The PDK used here is IHP SG13G2 with a modified .lib file: the timing, capacitance and power values were changed, while the .lef, .gds and wire RC files are unchanged. All results below are for the modified .lib, and differ from what the original PDK gives.

**src/rtl/fetch_sequencer.sv**
```systemverilog
// Instruction-fetch sequencer: owns the PC, reads a combinational ROM, buffers words in a prefetch FIFO.
// Optional macro FETCH_WRAP_EN: end of ROM wraps the PC to 0 instead of halting.
module fetch_sequencer #(
    parameter int N          = 32,
    parameter int DEPTH      = 32,
    parameter int FIFO_DEPTH = 2
) (
    input  logic         clk,
    input  logic         reset,
    output logic [N-1:0] rom_addr,
    input  logic [N-1:0] rom_instr,
    input  logic         redirect_valid,
    input  logic [N-1:0] redirect_pc,
    output logic         out_valid,
    input  logic         out_ready,
    output logic [N-1:0] out_instr,
    output logic [N-1:0] out_pc,
    output logic         halted
);

    localparam int AW = $clog2(DEPTH);
    localparam int PW = $clog2(FIFO_DEPTH);
    localparam int CW = PW + 1;
    localparam logic [CW-1:0] FULL_CNT = CW'(FIFO_DEPTH);
    localparam logic [CW-1:0] ZERO_CNT = {CW{1'b0}};
    localparam logic [AW-1:0] LAST_PC  = AW'(DEPTH - 1);
    localparam logic [5:0]    J_OPCODE = 6'b000010;

    typedef enum logic {
        ST_RUN  = 1'b0,
        ST_HALT = 1'b1
    } state_t;

    state_t          state_q, state_d;
    logic [AW-1:0]   pc_q, pc_d;
    logic [N-1:0]    instr_q [FIFO_DEPTH];
    logic [N-1:0]    instr_d [FIFO_DEPTH];
    logic [AW-1:0]   epc_q [FIFO_DEPTH];
    logic [AW-1:0]   epc_d [FIFO_DEPTH];
    logic [PW-1:0]   rd_ptr_q, rd_ptr_d;
    logic [PW-1:0]   wr_ptr_q, wr_ptr_d;
    logic [CW-1:0]   count_q, count_d;
    logic            pop_s;
    logic            push_s;
    logic            is_jump_s;
    logic [27:0]     jump_word_s;
    logic            unused_s;

    // Only the low AW bits of a redirect target address the ROM.
    assign unused_s = ^redirect_pc[N-1:AW];

    assign rom_addr  = {{(N-AW){1'b0}}, pc_q};
    assign out_valid = (count_q != ZERO_CNT);
    assign out_instr = out_valid ? instr_q[rd_ptr_q] : {N{1'b0}};
    assign out_pc    = out_valid ? {{(N-AW){1'b0}}, epc_q[rd_ptr_q]} : {N{1'b0}};
`ifdef FETCH_WRAP_EN
    assign halted    = 1'b0;
`else
    assign halted    = (state_q == ST_HALT);
`endif

    // Next-state: redirect flushes, otherwise pop head and push the current ROM word.
    always_comb begin
        state_d     = state_q;
        pc_d        = pc_q;
        instr_d     = instr_q;
        epc_d       = epc_q;
        rd_ptr_d    = rd_ptr_q;
        wr_ptr_d    = wr_ptr_q;
        count_d     = count_q;
        pop_s       = out_valid && out_ready;
        is_jump_s   = (rom_instr[31:26] == J_OPCODE);
        jump_word_s = {rom_instr[25:0], 2'b00};
        push_s      = !redirect_valid && (state_q == ST_RUN) && ((count_q != FULL_CNT) || pop_s);

        if (redirect_valid) begin
            // A simultaneous pop was already taken by downstream; everything else is discarded.
            count_d  = ZERO_CNT;
            rd_ptr_d = {PW{1'b0}};
            wr_ptr_d = {PW{1'b0}};
            pc_d     = redirect_pc[AW-1:0];
            state_d  = ST_RUN;
        end else begin
            if (pop_s) begin
                rd_ptr_d = rd_ptr_q + PW'(1);
            end else begin
                rd_ptr_d = rd_ptr_q;
            end
            if (push_s) begin
                instr_d[wr_ptr_q] = rom_instr;
                epc_d[wr_ptr_q]   = pc_q;
                wr_ptr_d          = wr_ptr_q + PW'(1);
                if (is_jump_s) begin
                    pc_d = jump_word_s[AW-1:0];
                end else if (pc_q == LAST_PC) begin
`ifdef FETCH_WRAP_EN
                    pc_d = {AW{1'b0}};
`else
                    state_d = ST_HALT;
`endif
                end else begin
                    pc_d = pc_q + AW'(1);
                end
            end else begin
                wr_ptr_d = wr_ptr_q;
            end
            case ({push_s, pop_s})
                2'b10:   count_d = count_q + CW'(1);
                2'b01:   count_d = count_q - CW'(1);
                default: count_d = count_q;
            endcase
        end
    end

    // State, PC and FIFO registers with asynchronous reset.
    always_ff @(posedge clk or posedge reset) begin
        if (reset) begin
            state_q  <= ST_RUN;
            pc_q     <= {AW{1'b0}};
            rd_ptr_q <= {PW{1'b0}};
            wr_ptr_q <= {PW{1'b0}};
            count_q  <= ZERO_CNT;
            for (int i = 0; i < FIFO_DEPTH; i++) begin
                instr_q[i] <= {N{1'b0}};
                epc_q[i]   <= {AW{1'b0}};
            end
        end else begin
            state_q  <= state_d;
            pc_q     <= pc_d;
            rd_ptr_q <= rd_ptr_d;
            wr_ptr_q <= wr_ptr_d;
            count_q  <= count_d;
            for (int i = 0; i < FIFO_DEPTH; i++) begin
                instr_q[i] <= instr_d[i];
                epc_q[i]   <= epc_d[i];
            end
        end
    end

endmodule

```
**config.mk**
```make
export PLATFORM = ihp-sg13g2
export DESIGN_NAME = fetch_sequencer
export DESIGN_NICKNAME = d
export VERILOG_FILES = /design/src/rtl/fetch_sequencer.sv
export SDC_FILE = /design/constraint.sdc
export NUM_CORES = 1
export LEC_CHECK = 0
export ABC_AREA = 0
export ABC_CLOCK_PERIOD_IN_PS = 1600
export BUFFER_PORTS_ARGS = -buffer_cell sg13g2_buf_1
export CAP_MARGIN = 0
export CORE_MARGIN = 30
export CORE_UTILIZATION = 46
export DETAILED_ROUTE_END_ITERATION = 16
export HOLD_SLACK_MARGIN = 0.02
export LIB_FILES = /design/modified/sg13g2_stdcell_typ_1p20V_25C.lib
export PLACE_DENSITY = 0.84
export SLEW_MARGIN = 40
export SYNTH_ARGS = -nofsm -noshare
export SYNTH_HDL_FRONTEND = slang
export SYNTH_SLANG_ARGS = --single-unit
```
**constraint.sdc**
```tcl
create_clock -name clk -period 1.6 [get_ports clk]
set_input_delay 0.08 -clock clk [delete_from_list [all_inputs] [get_ports clk]]
set_output_delay 0.08 -clock clk [all_outputs]
set_load 0.01 [all_outputs]
```
**ihp-sg13g2_excerpts/config.mk**
```make
# Excerpt of ihp-sg13g2/config.mk
# The design's config.mk overrides what is set with ?=.
export DONT_USE_CELLS += \
sg13g2_lgcp_1 \
sg13g2_sighold \
sg13g2_slgcp_1 \
sg13g2_dfrbp_2
export IO_PLACER_V ?= Metal2
export IO_PLACER_H ?= Metal3
export MIN_ROUTING_LAYER    ?= Metal2
export MAX_ROUTING_LAYER    ?= Metal5
```
**ihp-sg13g2_excerpts/tech.lef**
```lef
# Excerpt of ihp-sg13g2/lef/sg13g2_tech.lef
LAYER Metal1
  TYPE ROUTING ;
  DIRECTION HORIZONTAL ;
  PITCH 0.42 ;
  WIDTH 0.16 ;
END Metal1
LAYER Metal2
  TYPE ROUTING ;
  DIRECTION VERTICAL ;
  PITCH 0.48 ;
  WIDTH 0.20 ;
END Metal2
LAYER Metal3
  TYPE ROUTING ;
  DIRECTION HORIZONTAL ;
  PITCH 0.42 ;
  WIDTH 0.20 ;
END Metal3
LAYER Metal4
  TYPE ROUTING ;
  DIRECTION VERTICAL ;
  PITCH 0.48 ;
  WIDTH 0.20 ;
END Metal4
LAYER Metal5
  TYPE ROUTING ;
  DIRECTION HORIZONTAL ;
  PITCH 0.42 ;
  WIDTH 0.20 ;
END Metal5
# Excerpt of ihp-sg13g2/lef/sg13g2_stdcell.lef
SITE CoreSite
  CLASS CORE ;
  SIZE 0.48 BY 3.78 ;
END CoreSite
```
**ihp-sg13g2_excerpts/setRC.tcl**
```tcl
# Excerpt of ihp-sg13g2/setRC.tcl
# kohm/um and pF/um, for estimates until the routed wires are extracted.
set_layer_rc -layer Metal2 -resistance 2.53519E-03 -capacitance 1.69121E-04
set_layer_rc -layer Metal3 -resistance 1.54329E-03 -capacitance 1.82832E-04
set_layer_rc -layer Metal4 -resistance 6.31424E-04 -capacitance 1.66454E-04
set_layer_rc -layer Metal5 -resistance 6.84051E-04 -capacitance 8.57431E-05
set_wire_rc -signal -resistance 2.07259E-03 -capacitance 1.73072E-04
set_wire_rc -clock -resistance 2.48603E-03 -capacitance 1.44812E-04
```
**ihp-sg13g2_excerpts/modified/cells.lib**
```liberty
/* Modified .lib (not the original IHP SG13G2 values) */
/* An excerpt, not the whole library; the values are the modified ones that the flow read. Cells:
   for some kinds of gate, the type with the most total area after synthesis of the first run. It
   also covers part of the worst setup path after synthesis of the first run. Some of that path's
   arcs have their delay table, with only the index points near the path's slews and loads. Where
   several tables fit an arc's edges, the slowest sets its delay; tables that set no delay on this
   path are left out. Further tables are examples, with their first few index points only. Other
   cells, attributes and tables are omitted. */
/* /design/modified/sg13g2_stdcell_typ_1p20V_25C.lib (modified) */
library (sg13g2_stdcell_typ_1p20V_25C) {
  delay_model : table_lookup;
  capacitive_load_unit (1,pf);
  leakage_power_unit : "1pW";
  time_unit : "1ns";
  voltage_unit : "1V";
  input_threshold_pct_fall : 50;
  input_threshold_pct_rise : 50;
  nom_voltage : 1.2;
  output_threshold_pct_fall : 50;
  output_threshold_pct_rise : 50;
  slew_lower_threshold_pct_fall : 20;
  slew_lower_threshold_pct_rise : 20;
  slew_upper_threshold_pct_fall : 80;
  slew_upper_threshold_pct_rise : 80;
  power_lut_template (POWER_7x7ds1) {
    variable_1 : input_transition_time;
    variable_2 : total_output_net_capacitance;
  }
  lu_table_template (TIMING_DELAY_7x7ds1) {
    variable_1 : input_net_transition;
    variable_2 : total_output_net_capacitance;
  }
  power_lut_template (passive_POWER_7x1ds1) {
    variable_1 : input_transition_time;
  }
  cell (sg13g2_a21oi_1) {
    area : 9.072;
    cell_leakage_power : 188.887;
    pin (Y) {
      direction : "output";
      function : "!((A1*A2)+B1)";
      timing () {
        related_pin : "A1";
        timing_sense : negative_unate;
        timing_type : combinational;
        cell_rise (TIMING_DELAY_7x7ds1) {
          index_1 ("0.0186, 0.0966, 0.174");
          index_2 ("0.001, 0.0234, 0.039");
          values ( \
            "0.0417501, 0.159046, 0.239175", \
            "0.0646565, 0.187934, 0.268441", \
            "0.0771956, 0.212222, 0.293753" \
          );
        }
      }
    }
    pin (A1) {
      direction : "input";
      capacitance : 0.00385782;
    }
    pin (A2) {
      direction : "input";
      capacitance : 0.00390335;
    }
    pin (B1) {
      direction : "input";
      capacitance : 0.00368421;
    }
  }
  cell (sg13g2_and2_1) {
    area : 9.072;
    pin (X) {
      direction : "output";
      function : "(A*B)";
      timing () {
        related_pin : "B";
        timing_sense : positive_unate;
        timing_type : combinational;
        cell_rise (TIMING_DELAY_7x7ds1) {
          index_1 ("0.174, 0.3294");
          index_2 ("0.001, 0.0234");
          values ( \
            "0.125317, 0.197564", \
            "0.156329, 0.23115" \
          );
        }
      }
    }
    pin (A) {
      direction : "input";
      capacitance : 0.00246628;
    }
    pin (B) {
      direction : "input";
      capacitance : 0.00246004;
    }
  }
  cell (sg13g2_and3_1) {
    area : 12.7008;
    cell_leakage_power : 218.526;
    pin (X) {
      direction : "output";
      function : "(A*B*C)";
    }
    pin (A) {
      direction : "input";
      capacitance : 0.00245965;
    }
    pin (B) {
      direction : "input";
      capacitance : 0.00243898;
    }
    pin (C) {
      direction : "input";
      capacitance : 0.00244681;
    }
  }
  cell (sg13g2_buf_1) {
    area : 7.2576;
    cell_leakage_power : 226.15;
    pin (X) {
      direction : "output";
      function : "A";
      internal_power () {
        related_pin : "A";
        rise_power (POWER_7x7ds1) {
          index_1 ("0.0186, 0.0966, 0.174");
          index_2 ("0.001, 0.0234");
          values ( \
            "0.00828591, 0.00888041", \
            "0.00789242, 0.00837971", \
            "0.00794751, 0.00830498" \
          );
        }
      }
    }
    pin (A) {
      direction : "input";
      capacitance : 0.00305558;
    }
  }
  cell (sg13g2_buf_16) {
    area : 45.36;
    pin (X) {
      direction : "output";
      function : "A";
      timing () {
        related_pin : "A";
        timing_sense : positive_unate;
        timing_type : combinational;
        cell_rise (TIMING_DELAY_7x7ds1) {
          index_1 ("0.0186, 0.0966, 0.174");
          index_2 ("0.001, 0.3744");
          values ( \
            "0.0548502, 0.127343", \
            "0.0917378, 0.1654", \
            "0.115665, 0.191304" \
          );
        }
      }
    }
    pin (A) {
      direction : "input";
      capacitance : 0.0230174;
    }
  }
  cell (sg13g2_dfrbpq_1) {
    area : 48.9888;
    cell_leakage_power : 913.824;
    pin (Q) {
      direction : "output";
      function : "IQ";
      timing () {
        related_pin : "CLK";
        timing_sense : non_unate;
        timing_type : rising_edge;
        cell_fall (TIMING_DELAY_7x7ds1) {
          index_1 ("0.0186, 0.0966");
          index_2 ("0.0234, 0.039, 0.0648");
          values ( \
            "0.171477, 0.199859, 0.246704", \
            "0.202419, 0.230914, 0.277735" \
          );
        }
      }
    }
    pin (CLK) {
      direction : "input";
      capacitance : 0.0034621;
      internal_power () {
        rise_power (passive_POWER_7x1ds1) {
          index_1 ("0.0186, 0.0966");
          values ( \
            "0.0216517, 0.0208946" \
          );
        }
      }
    }
    pin (D) {
      direction : "input";
      capacitance : 0.00177452;
    }
    pin (RESET_B) {
      direction : "input";
      capacitance : 0.00635832;
    }
    ff (IQ,IQN) {
      clear : "RESET_B'";
      clocked_on : "CLK";
      next_state : "D";
    }
  }
  cell (sg13g2_inv_1) {
    area : 5.4432;
    cell_leakage_power : 93.8748;
    pin (Y) {
      direction : "output";
      function : "!(A)";
      timing () {
        related_pin : "A";
        timing_sense : negative_unate;
        timing_type : combinational;
        cell_rise (TIMING_DELAY_7x7ds1) {
          index_1 ("0.0186, 0.0966");
          index_2 ("0.001, 0.0234");
          values ( \
            "0.0172743, 0.0713134", \
            "0.0334601, 0.106998" \
          );
        }
      }
    }
    pin (A) {
      direction : "input";
      capacitance : 0.00384238;
    }
  }
  cell (sg13g2_mux2_1) {
    area : 18.144;
    cell_leakage_power : 396.606;
    pin (X) {
      direction : "output";
      function : "(!S*A0)+(S*A1)";
      timing () {
        related_pin : "S";
        timing_sense : negative_unate;
        timing_type : combinational;
        when : "(A0 * !A1)";
        cell_fall (TIMING_DELAY_7x7ds1) {
          index_1 ("0.0186, 0.0966");
          index_2 ("0.001, 0.0234");
          values ( \
            "0.16217, 0.23948", \
            "0.201231, 0.278456" \
          );
        }
      }
      internal_power () {
        related_pin : "S";
        rise_power (POWER_7x7ds1) {
          index_1 ("0.0186, 0.0966");
          index_2 ("0.001, 0.0234");
          values ( \
            "0.0173366, 0.0180636", \
            "0.0171622, 0.0178523" \
          );
        }
      }
    }
    pin (A0) {
      direction : "input";
      capacitance : 0.00336447;
    }
    pin (A1) {
      direction : "input";
      capacitance : 0.00349038;
    }
    pin (S) {
      direction : "input";
      capacitance : 0.00611088;
    }
  }
  cell (sg13g2_nand2b_1) {
    area : 9.072;
    cell_leakage_power : 240.516;
    pin (Y) {
      direction : "output";
      function : "!(!A_N*B)";
      timing () {
        related_pin : "A_N";
        timing_sense : positive_unate;
        timing_type : combinational;
        cell_rise (TIMING_DELAY_7x7ds1) {
          index_1 ("0.0186, 0.0966, 0.174");
          index_2 ("0.001, 0.0234, 0.039");
          values ( \
            "0.0427137, 0.0964017, 0.132089", \
            "0.0700617, 0.124218, 0.160058", \
            "0.0873095, 0.141961, 0.177745" \
          );
        }
      }
    }
    pin (A_N) {
      direction : "input";
      capacitance : 0.0024664;
    }
    pin (B) {
      direction : "input";
      capacitance : 0.00332791;
    }
  }
  cell (sg13g2_nor2_1) {
    area : 7.2576;
    cell_leakage_power : 175.798;
    pin (Y) {
      direction : "output";
      function : "!(A+B)";
    }
    pin (A) {
      direction : "input";
      capacitance : 0.0035576;
    }
    pin (B) {
      direction : "input";
      capacitance : 0.0034153;
    }
  }
  cell (sg13g2_nor3_1) {
    area : 9.072;
    pin (Y) {
      direction : "output";
      function : "!(A+B+C)";
      timing () {
        related_pin : "B";
        timing_sense : negative_unate;
        timing_type : combinational;
        cell_fall (TIMING_DELAY_7x7ds1) {
          index_1 ("0.0186, 0.0966");
          index_2 ("0.001, 0.0234");
          values ( \
            "0.0251714, 0.0706658", \
            "0.0510879, 0.113542" \
          );
        }
      }
    }
    pin (A) {
      direction : "input";
      capacitance : 0.00352285;
    }
    pin (B) {
      direction : "input";
      capacitance : 0.00353604;
    }
    pin (C) {
      direction : "input";
      capacitance : 0.00339155;
    }
  }
  cell (sg13g2_o21ai_1) {
    area : 9.072;
    cell_leakage_power : 244.415;
    pin (Y) {
      direction : "output";
      function : "!((A1+A2)*B1)";
      timing () {
        related_pin : "A1";
        timing_sense : negative_unate;
        timing_type : combinational;
        cell_rise (TIMING_DELAY_7x7ds1) {
          index_1 ("0.0186, 0.0966");
          index_2 ("0.001, 0.0234");
          values ( \
            "0.0675099, 0.225863", \
            "0.0963018, 0.258592" \
          );
        }
      }
    }
    pin (A1) {
      direction : "input";
      capacitance : 0.00495618;
    }
    pin (A2) {
      direction : "input";
      capacitance : 0.00491068;
    }
    pin (B1) {
      direction : "input";
      capacitance : 0.00471816;
    }
  }
  cell (sg13g2_or2_1) {
    area : 9.072;
    cell_leakage_power : 238.982;
    pin (X) {
      direction : "output";
      function : "(A+B)";
      timing () {
        related_pin : "A";
        timing_sense : positive_unate;
        timing_type : combinational;
        cell_rise (TIMING_DELAY_7x7ds1) {
          index_1 ("0.0186, 0.0966");
          index_2 ("0.001, 0.0234");
          values ( \
            "0.0704584, 0.152926", \
            "0.116913, 0.200035" \
          );
        }
      }
    }
    pin (A) {
      direction : "input";
      capacitance : 0.00303656;
    }
    pin (B) {
      direction : "input";
      capacitance : 0.00282546;
    }
  }
  cell (sg13g2_tielo) {
    area : 7.2576;
    cell_leakage_power : 141.149;
    pin (L_LO) {
      direction : "output";
      function : "0";
    }
  }
  cell (sg13g2_xor2_1) {
    area : 14.5152;
    cell_leakage_power : 510.095;
    pin (X) {
      direction : "output";
      function : "(A^B)";
      timing () {
        related_pin : "A";
        timing_sense : non_unate;
        timing_type : combinational;
        cell_rise (TIMING_DELAY_7x7ds1) {
          index_1 ("0.0186, 0.0966");
          index_2 ("0.001, 0.0234, 0.039");
          values ( \
            "0.0810422, 0.26312, 0.387826", \
            "0.120529, 0.308798, 0.433909" \
          );
        }
      }
    }
    pin (A) {
      direction : "input";
      capacitance : 0.00660706;
    }
    pin (B) {
      direction : "input";
      capacitance : 0.00590595;
    }
  }
}
```
Results with the modified .lib:
Word-level counts from Yosys, hierarchy flattened
Cells that the tools add are included.
- input port bits: 68
- register bits after elaboration: 84
- word-level logic and storage cells: 70
- output and inout port bits: 98
- equality and inequality tests: 7
- reductions and logical operators: 14
- add/subtract/negate cells: 5
- multiplexer cells: 28
- bitwise gates (word level): 4
- magnitude comparators: 3
- operators with widths (operator ; count):
    2-to-1 mux 32 bit ; 5
    bitwise mux 64 bit ; 1
    2-to-1 mux 5 bit ; 9
    demux 32 bit (select 1 bit) ; 1
    bitwise mux 10 bit ; 1
    2-to-1 mux 1 bit ; 8
    nonzero test 2 bit ; 4
    equality test 6 x 2 -> 1 bit, second input constant ; 1
    adder 5 x 1 -> 5 bit, second input constant ; 1
    demux 5 bit (select 1 bit) ; 1
    equality test 5 bit, second input constant ; 1
    greater-or-equal comparator 2 bit, second input constant ; 2
    logical AND 1 bit ; 4
    != test 2 bit, second input constant ; 2
    NOT 1 -> 2 bit ; 2
    one-hot mux 2 bit (2 select lines) ; 1
    AND reduction 2 bit ; 2
    != test 3 bit, second input constant ; 1
    AND reduction 3 bit ; 1
    nonzero test 3 bit ; 1
    adder 1 bit, second input constant ; 2
    adder 2 x 1 -> 2 bit, second input constant ; 1
    equality test 2 x 1 -> 1 bit, second input constant ; 1
    equality test 2 bit, second input constant ; 1
    6 further kinds ; 7

Longest topological paths before layout
Gate-level depths: netlist of the first run.
- word-level depth: 7
- depth in mapped cells: 8
- gate-level depth less buffers: 5

Worst setup path after synthesis of the first run
Ideal clock, no wire load.
- kind: reg2reg
- from: register count_q[1]
- to: register instr_q[43] (netlist name)
- arrival time: 1.013 ns
- library setup time: 0.102 ns
- period minus slack after synthesis: 1.115 ns
- path buffers: 3
- setup slack: 0.485 ns
- cell stages (with the launch flop): 9
- required time: 1.498 ns
- cell sequence: dfrbpq_1 > inv_1 > nor3_1 > nor3_2 > and2_1 > buf_4 > buf_16 > buf_16 > mux2_1
- longest elaborated chain between the ends: 5
- elaborated cells on any way between the ends: 6
- those cells by class: eq/ne (1); reduce/logical (5)
- RTL lines (element ; line ; RTL):
    from (decl) ; 42 ; logic [CW-1:0] count_q, count_d;
    from (signal assigned) ; 132 ; count_q <= count_d;
    nonzero test 2 bit ; 53 ; assign out_valid = (count_q != ZERO_CNT);
    logical AND 1 bit ; 71 ; pop_s = out_valid && out_ready;
    logical OR 1 bit * ; 74 ; push_s = !redirect_valid && (state_q == ST_RUN) && ((count_q != FULL_CNT) || pop_s);
    logical AND 1 bit * ; 74 ;
    AND reduction 2 bit (no source line) * ; n/a ;
    to (signal, indexed assignment) ; 124 ; instr_q[i] <= {N{1'b0}};
    to (signal, indexed assignment) ; 134 ; instr_q[i] <= instr_d[i];
    to (decl) ; 36 ; logic [N-1:0] instr_q [FIFO_DEPTH];
Mark *: on every way between the ends. The rest lies on a longest branch, timed or not.
A chain may end at the register's enable or synchronous reset.

Worst setup path in the final report of the first run
- from: input port rom_instr[31]
- to: register pc_q[4]
- longest elaborated chain between the ends: 4
- elaborated cells on any way between the ends: 6
- those cells by class: eq/ne (2); mux (3); reduce/logical (1)
- RTL lines (element ; line ; RTL):
    from (decl) ; 11 ; input logic [N-1:0] rom_instr,
    equality test 6 x 2 -> 1 bit * ; 72 ; is_jump_s = (rom_instr[31:26] == J_OPCODE);
    2-to-1 mux 5 bit ; 93 ; if (is_jump_s) begin
    2-to-1 mux 5 bit ; 89 ; if (push_s) begin
    2-to-1 mux 5 bit ; 76 ; if (redirect_valid) begin
    to (signal assigned) ; 119 ; pc_q <= {AW{1'b0}};
    to (signal assigned) ; 129 ; pc_q <= pc_d;
    to (decl) ; 35 ; logic [AW-1:0] pc_q, pc_d;
Mark *: on every way between the ends. The rest lies on a longest branch, timed or not. The select of a mux whose other input is x is not followed.

Use of the excerpt's cells after synthesis of the first run
- instances and area (cell ; count ; total area (sq um)):
    dfrbpq_1 ; 84 ; 4115.1
    mux2_1 ; 78 ; 1415.2
    buf_1 ; 67 ; 486.3
    a21oi_1 ; 43 ; 390.1
    nand2b_1 ; 42 ; 381.0
    buf_16 ; 3 ; 136.1
    nor2_1 ; 8 ; 58.1
    nor3_1 ; 4 ; 36.3
    inv_1 ; 6 ; 32.7
    xor2_1 ; 2 ; 29.0
    o21ai_1 ; 3 ; 27.2
    or2_1 ; 3 ; 27.2
    and3_1 ; 1 ; 12.7
    and2_1 ; 1 ; 9.1
    tielo ; 1 ; 7.3
    types not in the excerpt (14) ; 66 ; 636.8
    total ; 412 ; 7800.0

Worst setup path after synthesis of the first run, arc by arc
Ideal clock, no wire load.
- kind: reg2reg
- clock arrival at the launching flip-flop: 0.0000 ns
- arcs (cell ; timing arc ; transitions ; input transition (ns) ; fanout ; output load (pF) ; arc delay (ns)):
    dfrbpq_1 ; CLK -> Q ; rise -> fall ; 0.0000 ; 7 ; 0.0270 ; 0.1706
    inv_1 ; A -> Y ; fall -> rise ; 0.0732 ; 1 ; 0.0035 ; 0.0362
    nor3_1 ; B -> Y ; rise -> fall ; 0.0283 ; 1 ; 0.0063 ; 0.0397
    nor3_2 ; C -> Y ; fall -> rise ; 0.0426 ; 9 ; 0.0314 ; 0.1768
    and2_1 ; B -> X ; rise -> rise ; 0.2130 ; 1 ; 0.0052 ; 0.1468
    buf_4 ; A -> X ; rise -> rise ; 0.0404 ; 2 ; 0.0352 ; 0.1083
    buf_16 ; A -> X ; rise -> rise ; 0.0512 ; 10 ; 0.0961 ; 0.0888
    buf_16 ; A -> X ; rise -> rise ; 0.0381 ; 10 ; 0.0617 ; 0.0759
    mux2_1 ; S -> X ; rise -> fall ; 0.0294 ; 1 ; 0.0018 ; 0.1703
- arrival time: 1.0135 ns
- required time: 1.4984 ns
- setup slack: 0.4849 ns

Results with the modified .lib:
==> flow_summary.ini, run 1 <==
[sta]
grt_setup_unrepaired = no
worst-slew-pin-transition_ns = 0.285
holdWs_ns = 0.0603
max_freq_mhz = 668
setup_tns_ns = 0
slew_viols_final = 0
min_period_ns = 1.50
slew_headroom_pct = 88.6
report.final.hold_viol_count = 0
skew_ns = 0.00442
pins_over_their_fanout_limit = 1
setup_violations = 0
period_share_pct = 93.5

[layout]
area_growth_pct = 24.2
antenna-diode-count = 0
nNetsFinal = 657
layout-drive-gt1-share_pct = 7.51

[yosys]
synth_seq_area_share_pct = 52.8
netlist.area_leader.share_pct = 52.8
syn-instance-count = 412
synth_seq_cells = 84
synth_ff_type = sg13g2_dfrbpq_1
post_synth_most_frequent_cells = sg13g2_dfrbpq_1, sg13g2_mux2_1, sg13g2_buf_1, sg13g2_a21oi_1, sg13g2_nand2b_1
synth-warning-count = 1
distinct_cell_type_count_after_synthesis = 29
post-synth-top-area-cell = sg13g2_dfrbpq_1
synth.most_common_cell = sg13g2_dfrbpq_1
synth_top_cells_by_area = sg13g2_dfrbpq_1, sg13g2_mux2_1, sg13g2_buf_1, sg13g2_a21oi_1, sg13g2_nand2b_1
synth.cell_area_um2 = 7800
post_synth.cell_area_avg_um2 = 18.9

[placed_design]
gp_congestion = 0.523
port_buffers = 84
place.detailed.hpwl_mm = 14.1

[worst_hold_path]
min_delay_path_depth = 3
worst_hold_startpoint = redirect_pc[3]
worstHoldPathType = input pin to register

[setup_path]
crit_buf_inv = 5
critical_register_to_register_path_startpoint = count_q[1]$_DFFE_PP0P_
worst_path_cell_chain = dlygate4sd3_1 > buf_1 > or2_1 > nor4_2 > buf_2 > buf_1 > a21oi_1 > nand2b_1 > a221oi_1 > dlygate4sd3_1
setup.worst_path.end_class = register
crit_path_launch_type = input pin
arrival_ns = 1.78
worst-r2r-cell-count = 7
max_stage_delay_ns = 0.39
cp_num_cells = 10
critPathLaunch = rom_instr[31]
largest_fanout_on_the_critical_path = 7
crit_family = buffers and inverters
critical_path_required_ns = 1.88
critical-path-slowest-cell = sg13g2_dlygate4sd3_1
setup.worst_path.class = input pin to register

[routing]
vias_per_cell = 5.47
wl_per_cell_um = 29.5
detailedRoute.firstIterationViolations = 176
firstDrtPassIters = 4
detailroute.via_count = 3275
routed_wirelength_mm = 17.7
route.antenna.remaining_nets = 0
detail_route.drc_violations = 0

[floorplanning]
chipHeight_um = 190
start_util_pct = 46.8
die-area_um2 = 36200
core_area_um2 = 16700
die_x_um = 190
std_cell_rows = 34
floorplan.io_pins = 166
well_tap_count = 0

[cts]
numCtsBuffers = 17
cts_max_path_buffers = 2
numClockSinks = 84
cts_root_buffer = sg13g2_buf_4
htreeDepth = 4
tritoncts = done
insertion_delay_ns = 0.38
clkTransAtPathRegs_ns = 0.04

[grt]
gr_busiest_metal = Metal2
grt.metal3_usage_pct = 9.64
grt.total_usage_pct = 6.65
maximum_number_of_pins_on_one_net_before_global_route_repair = 17
first_global_vias = 3506
grt_antenna_before_repair = 0
metal4_usage_pct = 0.0490
global_route_congestion_overflow_total = 0
global_route.usage.metal2_pct = 17.8
grt_pass1_wl_mm = 26.3

[run_status]
violations_in_the_final_reports = max-fanout violations
outcome = finished with violations

[run]
max_cap_viol_count = 0

[power]
p_total_mw = 10.9
total_leakage_power_nw = 1160
powerDensity_nw_per_um2 = 1130
vdd_ir_drop_max_mv = 10.6
-- state kept, by name, indices dropped and copies added, names as in the netlist --
name / flops
pc_q: 5
epc_q: 10
rd_ptr_q: 1
instr_q: 64
count_q: 2
wr_ptr_q: 1
halted: 1
-- worst reg2reg max path: stages (launching register included) --
cell and delay, ns:
sg13g2_dfrbpq_1 0.21, sg13g2_inv_1 0.05, sg13g2_nor3_1 0.04, sg13g2_nor3_2 0.10
sg13g2_buf_1 0.19, sg13g2_nand2b_1 0.08, sg13g2_a221oi_1 0.14, sg13g2_dlygate4sd3_1 0.39
-- stage by stage --
| stage | worst slack, ns | instances | cell area, um^2 | utilization (%) |
|---|---|---|---|---|
| floorplan | 0.485 | 465 | 8190 | - |
| global placement | 0.396 | 527 | 8500 | 51.1 |
| detailed placement | 0.339 | 527 | 8500 | 51.1 |
| CTS | 0.0580 | 596 | 9660 | 58.0 |
| global route | 0.0770 | 599 | 9690 | 58.1 |
| finish | 0.104 | 599 | 9690 | 58.1 |
-- metal layers --
layer | vias up | routed length [um]
Metal1 | 1714 | -
Metal2 | 1514 | 10200
Metal3 | 47 | 7250
Metal4 | 0 | 260
Metal5 | - | 0
-- cells by family after synthesis --
family / after synthesis / share of synthesized area, %
and+or+nand+nor: 108 / 11.7
muxes: 78 / 18.1
AOI/OAI and AO/OA: 54 / 6.65
other: 1 / 0.0930
xor gates and xnor gates: 3 / 0.558
DFF: 84 / 52.8
buffers and inverters: 84 / 10.0
-- area by class of cell --
class | instances | area, um^2
clock buffers | 29 | 501
fillers | 839 | 6970
inverters | 6 | 34.5
multi-input cells | 243 | 2900
flip-flops and latches | 84 | 4120
tie cells | 54 | 392
repair buffers | 183 | 1750
-- cell usage in the layout, fill, tap and decap left out, drive strengths merged, types with 5 or more instances in the layout --
master and n:
a21o 5, a21oi 43, buf 172, dfrbpq 84, dlygate4sd3 40, inv 6
mux2 78, nand2 41, nand2b 42, nor2 8, nor3 5, tielo 54
-- repair_timing --
item                       4_1_cts  5_1_grt
setup endpoints to repair        0        9
resized for setup                0        1
setup buffers                    0        3
hold buffers                    40        0
hold endpoints to repair        71        0
-- report_power, final --
part,switching (mW),total (mW),internal [mW]
logic,0.597,1.68,1.08
clock network,0.670,1.98,1.31
registers,0.242,7.25,7.01
total,1.51,10.9,9.40
-- worst paths after layout --
| kind | slack [ns] | end |
|---|---|---|
| max | 0.10 | pc_q[4]$_DFFE_PP0P_ |
| min | 0.06 | pc_q[3]$_DFFE_PP0P_ |
| max reg2reg | 0.31 | pc_q[4]$_DFFE_PP0P_ |
| min reg2reg | 0.30 | instr_q[60]$_DFFE_PP0P_ |
| max in group asynchronous | 0.74 | instr_q[38]$_DFFE_PP0P_ |
| min in group asynchronous | 0.29 | instr_q[45]$_DFFE_PP0P_ |
No activity file was read; power rests on OpenSTA's default activity.
==> run 2: changes to the inputs <==
--- a/config.mk
+++ b/config.mk
@@ -5,16 +5,16 @@
 export SDC_FILE = /design/constraint.sdc
 export NUM_CORES = 1
 export LEC_CHECK = 0
-export ABC_AREA = 0
+export ABC_AREA = 1
 export ABC_CLOCK_PERIOD_IN_PS = 1600
 export BUFFER_PORTS_ARGS = -buffer_cell sg13g2_buf_1
 export CAP_MARGIN = 0
 export CORE_MARGIN = 30
-export CORE_UTILIZATION = 46
+export CORE_UTILIZATION = 47
 export DETAILED_ROUTE_END_ITERATION = 16
 export HOLD_SLACK_MARGIN = 0.02
 export LIB_FILES = /design/modified/sg13g2_stdcell_typ_1p20V_25C.lib
-export PLACE_DENSITY = 0.84
+export PLACE_DENSITY = 0.85
 export SLEW_MARGIN = 40
 export SYNTH_ARGS = -nofsm -noshare
 export SYNTH_HDL_FRONTEND = slang
Results with the modified .lib:
==> flow_summary.ini, run 2 <==
[routing]
detailroute.wirelength.metal3_mm = 8.29
routed_wirelength_mm = 17.9
metal4RoutedLength_um = 580
detail_route.drc_violations = 0
detailroute.via_count = 3938
detailedRoute.firstIterationViolations = 233
route.antenna.remaining_nets = 0
vias_per_cell = 5.30
wl_per_cell_um = 24.1
firstDrtPassIters = 4
route.layer.metal2.wl_mm = 9.07
top_layer = Metal4

[floorplanning]
core_area_um2 = 16700
start_util_pct = 47.7
well_tap_count = 0
std_cell_rows = 34
die-area_um2 = 36100
die_x_um = 190
chipHeight_um = 190
floorplan.io_pins = 166

[sta]
worst-slew-pin-transition_ns = 0.274
holdWs_ns = 0.0356
min_period_ns = 1.44
grt_setup_unrepaired = no
setup_violations = 0
skew_ns = 0.00336
slew_viols_final = 0
period_share_pct = 90.1
slew_headroom_pct = 89.1
setup_tns_ns = 0
max_freq_mhz = 694
report.final.hold_viol_count = 0
pins_over_their_fanout_limit = 1

[power]
sequentialPowerShare_pct = 62.5
fraction_of_power_consumed_by_the_clock_network_pct = 14.9
cell_internal_pwr_mw = 10.5
total_leakage_power_nw = 1140
sw_frac_of_total_pct = 20.3
power_frac_comb_pct = 22.7
power.switching_mw = 2.68
powerDensity_nw_per_um2 = 1360
vdd_ir_drop_max_mv = 12.2

[placed_design]
port_buffers = 84
gp_congestion = 0.583
placed_cells_incl_taps = 675
place.detailed.hpwl_mm = 14.5
postPlaceCellArea_um2 = 8610

[layout]
sequential_cell_area_um2 = 4120
nNetsFinal = 801
postLayoutCoreUtil_pct = 58.5
multi_input_gate_area_in_the_final_layout_um2 = 2550
largest_reg_flops = 64
top_register = instr_q
layout_top_registers = instr_q x64, epc_q x10, pc_q x5
fin_cells = 743
area_growth_pct = 22.7
antenna-diode-count = 0
mostFrequentLayoutCell = sg13g2_buf_1
layout.cells.most_common_list = sg13g2_buf_1, sg13g2_a21oi_1, sg13g2_dfrbpq_1
layout-drive-gt1-share_pct = 6.73
stdcell_area_um2 = 9750
fill_cells = 876

[grt]
grt.total_usage_pct = 6.72
maximum_number_of_pins_on_one_net_before_global_route_repair = 17
first_global_vias = 4073
global_route_congestion_overflow_total = 0
grt_pass1_wl_mm = 27.5
grt_antenna_before_repair = 0

[setup_path]
largest_fanout_on_the_critical_path = 8
setup.worst_path.end_class = primary output
crit_path_launch_type = register
setup.worst_path.class = register to primary output
critical_path_required_ns = 1.52
arrival_ns = 1.36

[cts]
htreeDepth = 4
cts_root_buffer = sg13g2_buf_4
numCtsBuffers = 17
cts_max_path_buffers = 2
numClockSinks = 84
insertion_delay_ns = 0.37
post-cts-setup-buffer-count = 0
tritoncts = done
clkTransAtPathRegs_ns = 0.04

[yosys]
netlist.area_leader.share_pct = 51.8
syn-instance-count = 557
synth_seq_area_share_pct = 51.8
synth-warning-count = 1
post_synth.cell_area_avg_um2 = 14.3
synth_ff_type = sg13g2_dfrbpq_1
synth.cell_area_um2 = 7950
synth_seq_cells = 84
post-synth-top-area-cell = sg13g2_dfrbpq_1
post_synth_most_frequent_cells = sg13g2_a21oi_1, sg13g2_dfrbpq_1, sg13g2_inv_1, sg13g2_nor2_1, sg13g2_buf_1
synth.most_common_cell = sg13g2_a21oi_1
distinct_cell_type_count_after_synthesis = 20
synth_top_cells_by_area = sg13g2_dfrbpq_1, sg13g2_a21oi_1, sg13g2_nor2_1, sg13g2_inv_1, sg13g2_o21ai_1

[worst_hold_path]
worstHoldPathType = input pin to register

[run_status]
violations_in_the_final_reports = max-fanout violations
outcome = finished with violations

[run]
max_cap_viol_count = 0
-- run 2: cell types whose count changed in the layout (fill, tap and decap cells not counted), moves of 4 or more --
cell             before  now
sg13g2_nor2_1         7   74
sg13g2_nand2_1       41   54
sg13g2_buf_1        132  138
sg13g2_mux2_1        78    0
sg13g2_nand2b_1      42    2
sg13g2_a21oi_1       43  104
sg13g2_nand2_2        0    4
sg13g2_inv_1          5   82
sg13g2_o21ai_1        3   48
sg13g2_nand3_1        3   10
-- run 2: cell families (layout without fill, tap and decap cells) --
kind of cell    after synthesis  count (layout)  synth area share, %
buf+inv                     168             301                 16.1
simple gates                151             151                 14.5
other cells                   1              54               0.0913
flops                        84              84                 51.8
compound gates              153             153                 17.5
-- run 2: metal layers --
layer   global-route usage (%)  vias to the layer above
Metal1                       -                     2079
Metal5                       0                        -
Metal3                    11.1                      112
Metal2                    16.3                     1747
Metal4                  0.0984                        0
-- run 2: area by class of cell --
cell class | count | share of cell area (%)
Sequential cell | 84 | 42.2
Clock buffer | 29 | 5.14
Timing Repair Buffer | 186 | 17.6
Multi-Input combinational cell | 304 | 26.1
Tie cell | 54 | 4.02
Inverter | 86 | 4.88
-- run 2: final timing paths --
path                                                end  slack (ns)                     from  depth (start not counted)
max in group asynchronous       instr_q[27]$_DFFE_PP0P_        0.74                    reset                          6
min in group asynchronous        instr_q[4]$_DFFE_PP0P_        0.35                    reset                          3
worst min register to register  instr_q[25]$_DFFE_PP0P_        0.25  instr_q[25]$_DFFE_PP0P_                          2
worst max register to register  instr_q[38]$_DFFE_PP0P_        0.51   count_q[0]$_DFFE_PP0P_                          9
worst max-delay path                      out_instr[23]        0.16     rd_ptr_q$_DFFE_PP0P_                          6
worst min-delay path                 halted$_DFFE_PP0P_        0.04           redirect_valid                          5
-- run 2: timing repair --
item,4_1_cts,5_1_grt
hold endpoints to repair,74,0
gates resized for setup,0,1
hold buffers,39,0
endpoints found under the setup margin,0,2
-- run 2: power groups by stage --
| stage | combinational (mW) | sequential (mW) | clock, mW |
|---|---|---|---|
| 2_1_floorplan | 2.10 | 8.26 | 0 |
| 3_3_place_gp | 2.81 | 8.29 | 0 |
| 3_5_place_dp | 2.92 | 8.32 | 0 |
| 4_1_cts | 3.01 | 8.26 | 1.99 |
| 5_1_grt | 3.32 | 8.32 | 2.08 |
| 6_report | 3.00 | 8.26 | 1.97 |
-- run 2: through the flow --
stage                     worst slack [ns]  total power, mW
final                                0.159             13.2
after global routing                0.0647             13.7
after CTS                            0.111             13.3
after detailed placement             0.511             11.2
after global placement               0.532             11.1
after floorplan                      0.607             10.4
-- run 2: critical path: stages (launching register included) --
cell and delay, ns:
sg13g2_dfrbpq_1 0.15, sg13g2_inv_1 0.13, sg13g2_buf_2 0.17, sg13g2_buf_1 0.21
sg13g2_buf_1 0.15, sg13g2_a21oi_1 0.08, sg13g2_buf_1 0.11
==> run 3: changes to the inputs <==
--- a/config.mk
+++ b/config.mk
@@ -12,6 +12,7 @@
 export CORE_MARGIN = 30
 export CORE_UTILIZATION = 47
 export DETAILED_ROUTE_END_ITERATION = 16
+export GPL_TIMING_DRIVEN = 0
 export HOLD_SLACK_MARGIN = 0.02
 export LIB_FILES = /design/modified/sg13g2_stdcell_typ_1p20V_25C.lib
 export PLACE_DENSITY = 0.85
Results with the modified .lib:
==> flow_summary.ini, run 3 (synthesis results as in run 2) <==
[layout]
nNetsFinal = 865
layout_top_registers = instr_q x64, epc_q x10, pc_q x5
area_growth_pct = 31.6
postLayoutCoreUtil_pct = 62.8
fill_cells = 832
fin_cells = 807
layout-drive-gt1-share_pct = 9.17
layout.cells.most_common_list = sg13g2_buf_1, sg13g2_a21oi_1, sg13g2_dfrbpq_1
mostFrequentLayoutCell = sg13g2_buf_1
top_register = instr_q
antenna-diode-count = 0
largest_reg_flops = 64

[run]
max_cap_viol_count = 0

[sta]
period_share_pct = 93.1
worst-slew-pin-transition_ns = 0.311
report.final.hold_viol_count = 0
min_period_ns = 1.49
slew_viols_final = 0
grt_setup_unrepaired = no
max_freq_mhz = 671
skew_ns = 0.00755
setup_violations = 0
pins_over_their_fanout_limit = 1
slew_headroom_pct = 87.6
setup_tns_ns = 0

[cts]
insertion_delay_ns = 0.38
tritoncts = done
cts_root_buffer = sg13g2_buf_4
post-cts-setup-buffer-count = 0
cts_max_path_buffers = 2
clkTransAtPathRegs_ns = 0.04
numCtsBuffers = 17
numClockSinks = 84
htreeDepth = 4

[floorplanning]
chipHeight_um = 190
std_cell_rows = 34
start_util_pct = 47.7
die_x_um = 190
die-area_um2 = 36100
floorplan.io_pins = 166
well_tap_count = 0
core_area_um2 = 16700

[power]
p_total_mw = 13.7
power_frac_comb_pct = 25.2
vdd_ir_drop_max_mv = 14.7
total_leakage_power_nw = 1050
sw_frac_of_total_pct = 20.8
sequentialPowerShare_pct = 60.4
power.switching_mw = 2.84
powerDensity_nw_per_um2 = 1310
fraction_of_power_consumed_by_the_clock_network_pct = 14.4
cell_internal_pwr_mw = 10.9

[setup_path]
worstReg2RegEnd = instr_q[29]$_DFFE_PP0P_
timing.critical_path.mode_cell = sg13g2_buf_1
arrival_ns = 1.75
critical_register_to_register_path_startpoint = count_q[0]$_DFFE_PP0P_
critical_path_required_ns = 1.86
crit_buf_inv = 8
crit_family = buffers and inverters
largest_fanout_on_the_critical_path = 8
crit_path_launch_type = input pin
setup.worst_path.class = input pin to register
worst_reg_to_reg_setup_slack_ns = 0.18
critical-path-slowest-cell = sg13g2_dlygate4sd3_1
setup.worst_path.end_class = register
worst-r2r-cell-count = 11
max_stage_delay_ns = 0.34
worst_path_cell_chain = dlygate4sd3_1 > buf_1 > buf_1 > nor2_2 > nand2_2 > inv_2 > nand2_2 > buf_8 > buf_1 > buf_4 > buf_1 > nand2_1 > o21ai_1

[placed_design]
place.detailed.hpwl_mm = 16.3
placed_cells_incl_taps = 738
port_buffers = 84
gp_congestion = 0.581

[routing]
detail_route.drc_violations = 0
detailedRoute.firstIterationViolations = 225
route.layer.metal2.wl_mm = 10.2
detailroute.wirelength.metal3_mm = 9.39
route.antenna.remaining_nets = 0
detailroute.via_count = 4327
vias_per_cell = 5.36
wl_per_cell_um = 25.7
top_layer = Metal5
routed_wirelength_mm = 20.7
metal4RoutedLength_mm = 1.07
firstDrtPassIters = 5

[run_status]
outcome = finished with violations
violations_in_the_final_reports = max-fanout violations

[worst_hold_path]
worstHoldPathType = input pin to async pin

[grt]
grt.total_usage_pct = 7.78
grt_antenna_before_repair = 0
maximum_number_of_pins_on_one_net_before_global_route_repair = 17
grt_pass1_wl_mm = 31.5
global_route_congestion_overflow_total = 0
first_global_vias = 4445
## run 3: routing by layer
| layer | GRT usage (%) | up-vias |
|---|---|---|
| Metal1 | - | 2205 |
| Metal2 | 19.2 | 1952 |
| Metal3 | 12.5 | 162 |
| Metal4 | 0.209 | 8 |
| Metal5 | 0 | - |
## run 3: timing repair
action,4_1_cts,5_1_grt
resized for setup,5,9
hold buffers,40,0
setup endpoints to repair,26,30
endpoints found under the hold margin,71,0
## run 3: worst max-delay path by stage
| stage | from | to | slack, ns | depth (start not counted) |
|---|---|---|---|---|
| 2_1_floorplan | reset | count_q[0]$_DFFE_PP0P_ | 0.61 | 1 |
| 3_3_place_gp | reset | instr_q[53]$_DFFE_PP0P_ | 0.29 | 2 |
| 3_5_place_dp | redirect_valid | instr_q[35]$_DFFE_PP0P_ | 0.10 | 12 |
| 4_1_cts | count_q[0]$_DFFE_PP0P_ | out_instr[22] | 0.006 | 9 |
| 5_1_grt | rd_ptr_q$_DFFE_PP0P_ | out_pc[3] | 0.02 | 8 |
| 6_report | redirect_valid | instr_q[29]$_DFFE_PP0P_ | 0.11 | 13 |
## run 3: stage by stage
step                      area [um^2]  setup slack, ns  hold slack, ns
after floorplan                  8340            0.607           0.131
after global placement           8940            0.292           0.238
after detailed placement         9260            0.101           0.242
after CTS                       10400          0.00593           0.114
after global routing            10500           0.0170           0.108
final                           10500            0.111           0.106
## run 3: worst min-delay path, cell delays in order
cell,delay (ns)
sg13g2_buf_1,0.06
sg13g2_inv_2,0.05
sg13g2_buf_1,0.17
## run 3: layout make-up
class | count | area [um^2] | share of cell area [%]
Inverter | 86 | 475 | 4.54
Clock buffer | 29 | 501 | 4.79
Timing Repair Buffer | 168 | 1620 | 15.5
Multi-Input combinational cell | 304 | 2550 | 24.4
Buffer | 82 | 806 | 7.70
Tie cell | 54 | 392 | 3.75
Sequential cell | 84 | 4120 | 39.3
## run 3: power groups by stage
stage | Clock (mW) | Sequential, mW | Combinational, mW
3_5_place_dp | 0 | 8.32 | 3.24
6_report | 1.98 | 8.27 | 3.45
5_1_grt | 2.09 | 8.33 | 3.78
3_3_place_gp | 0 | 8.29 | 3.01
2_1_floorplan | 0 | 8.26 | 2.10
4_1_cts | 1.99 | 8.26 | 3.37
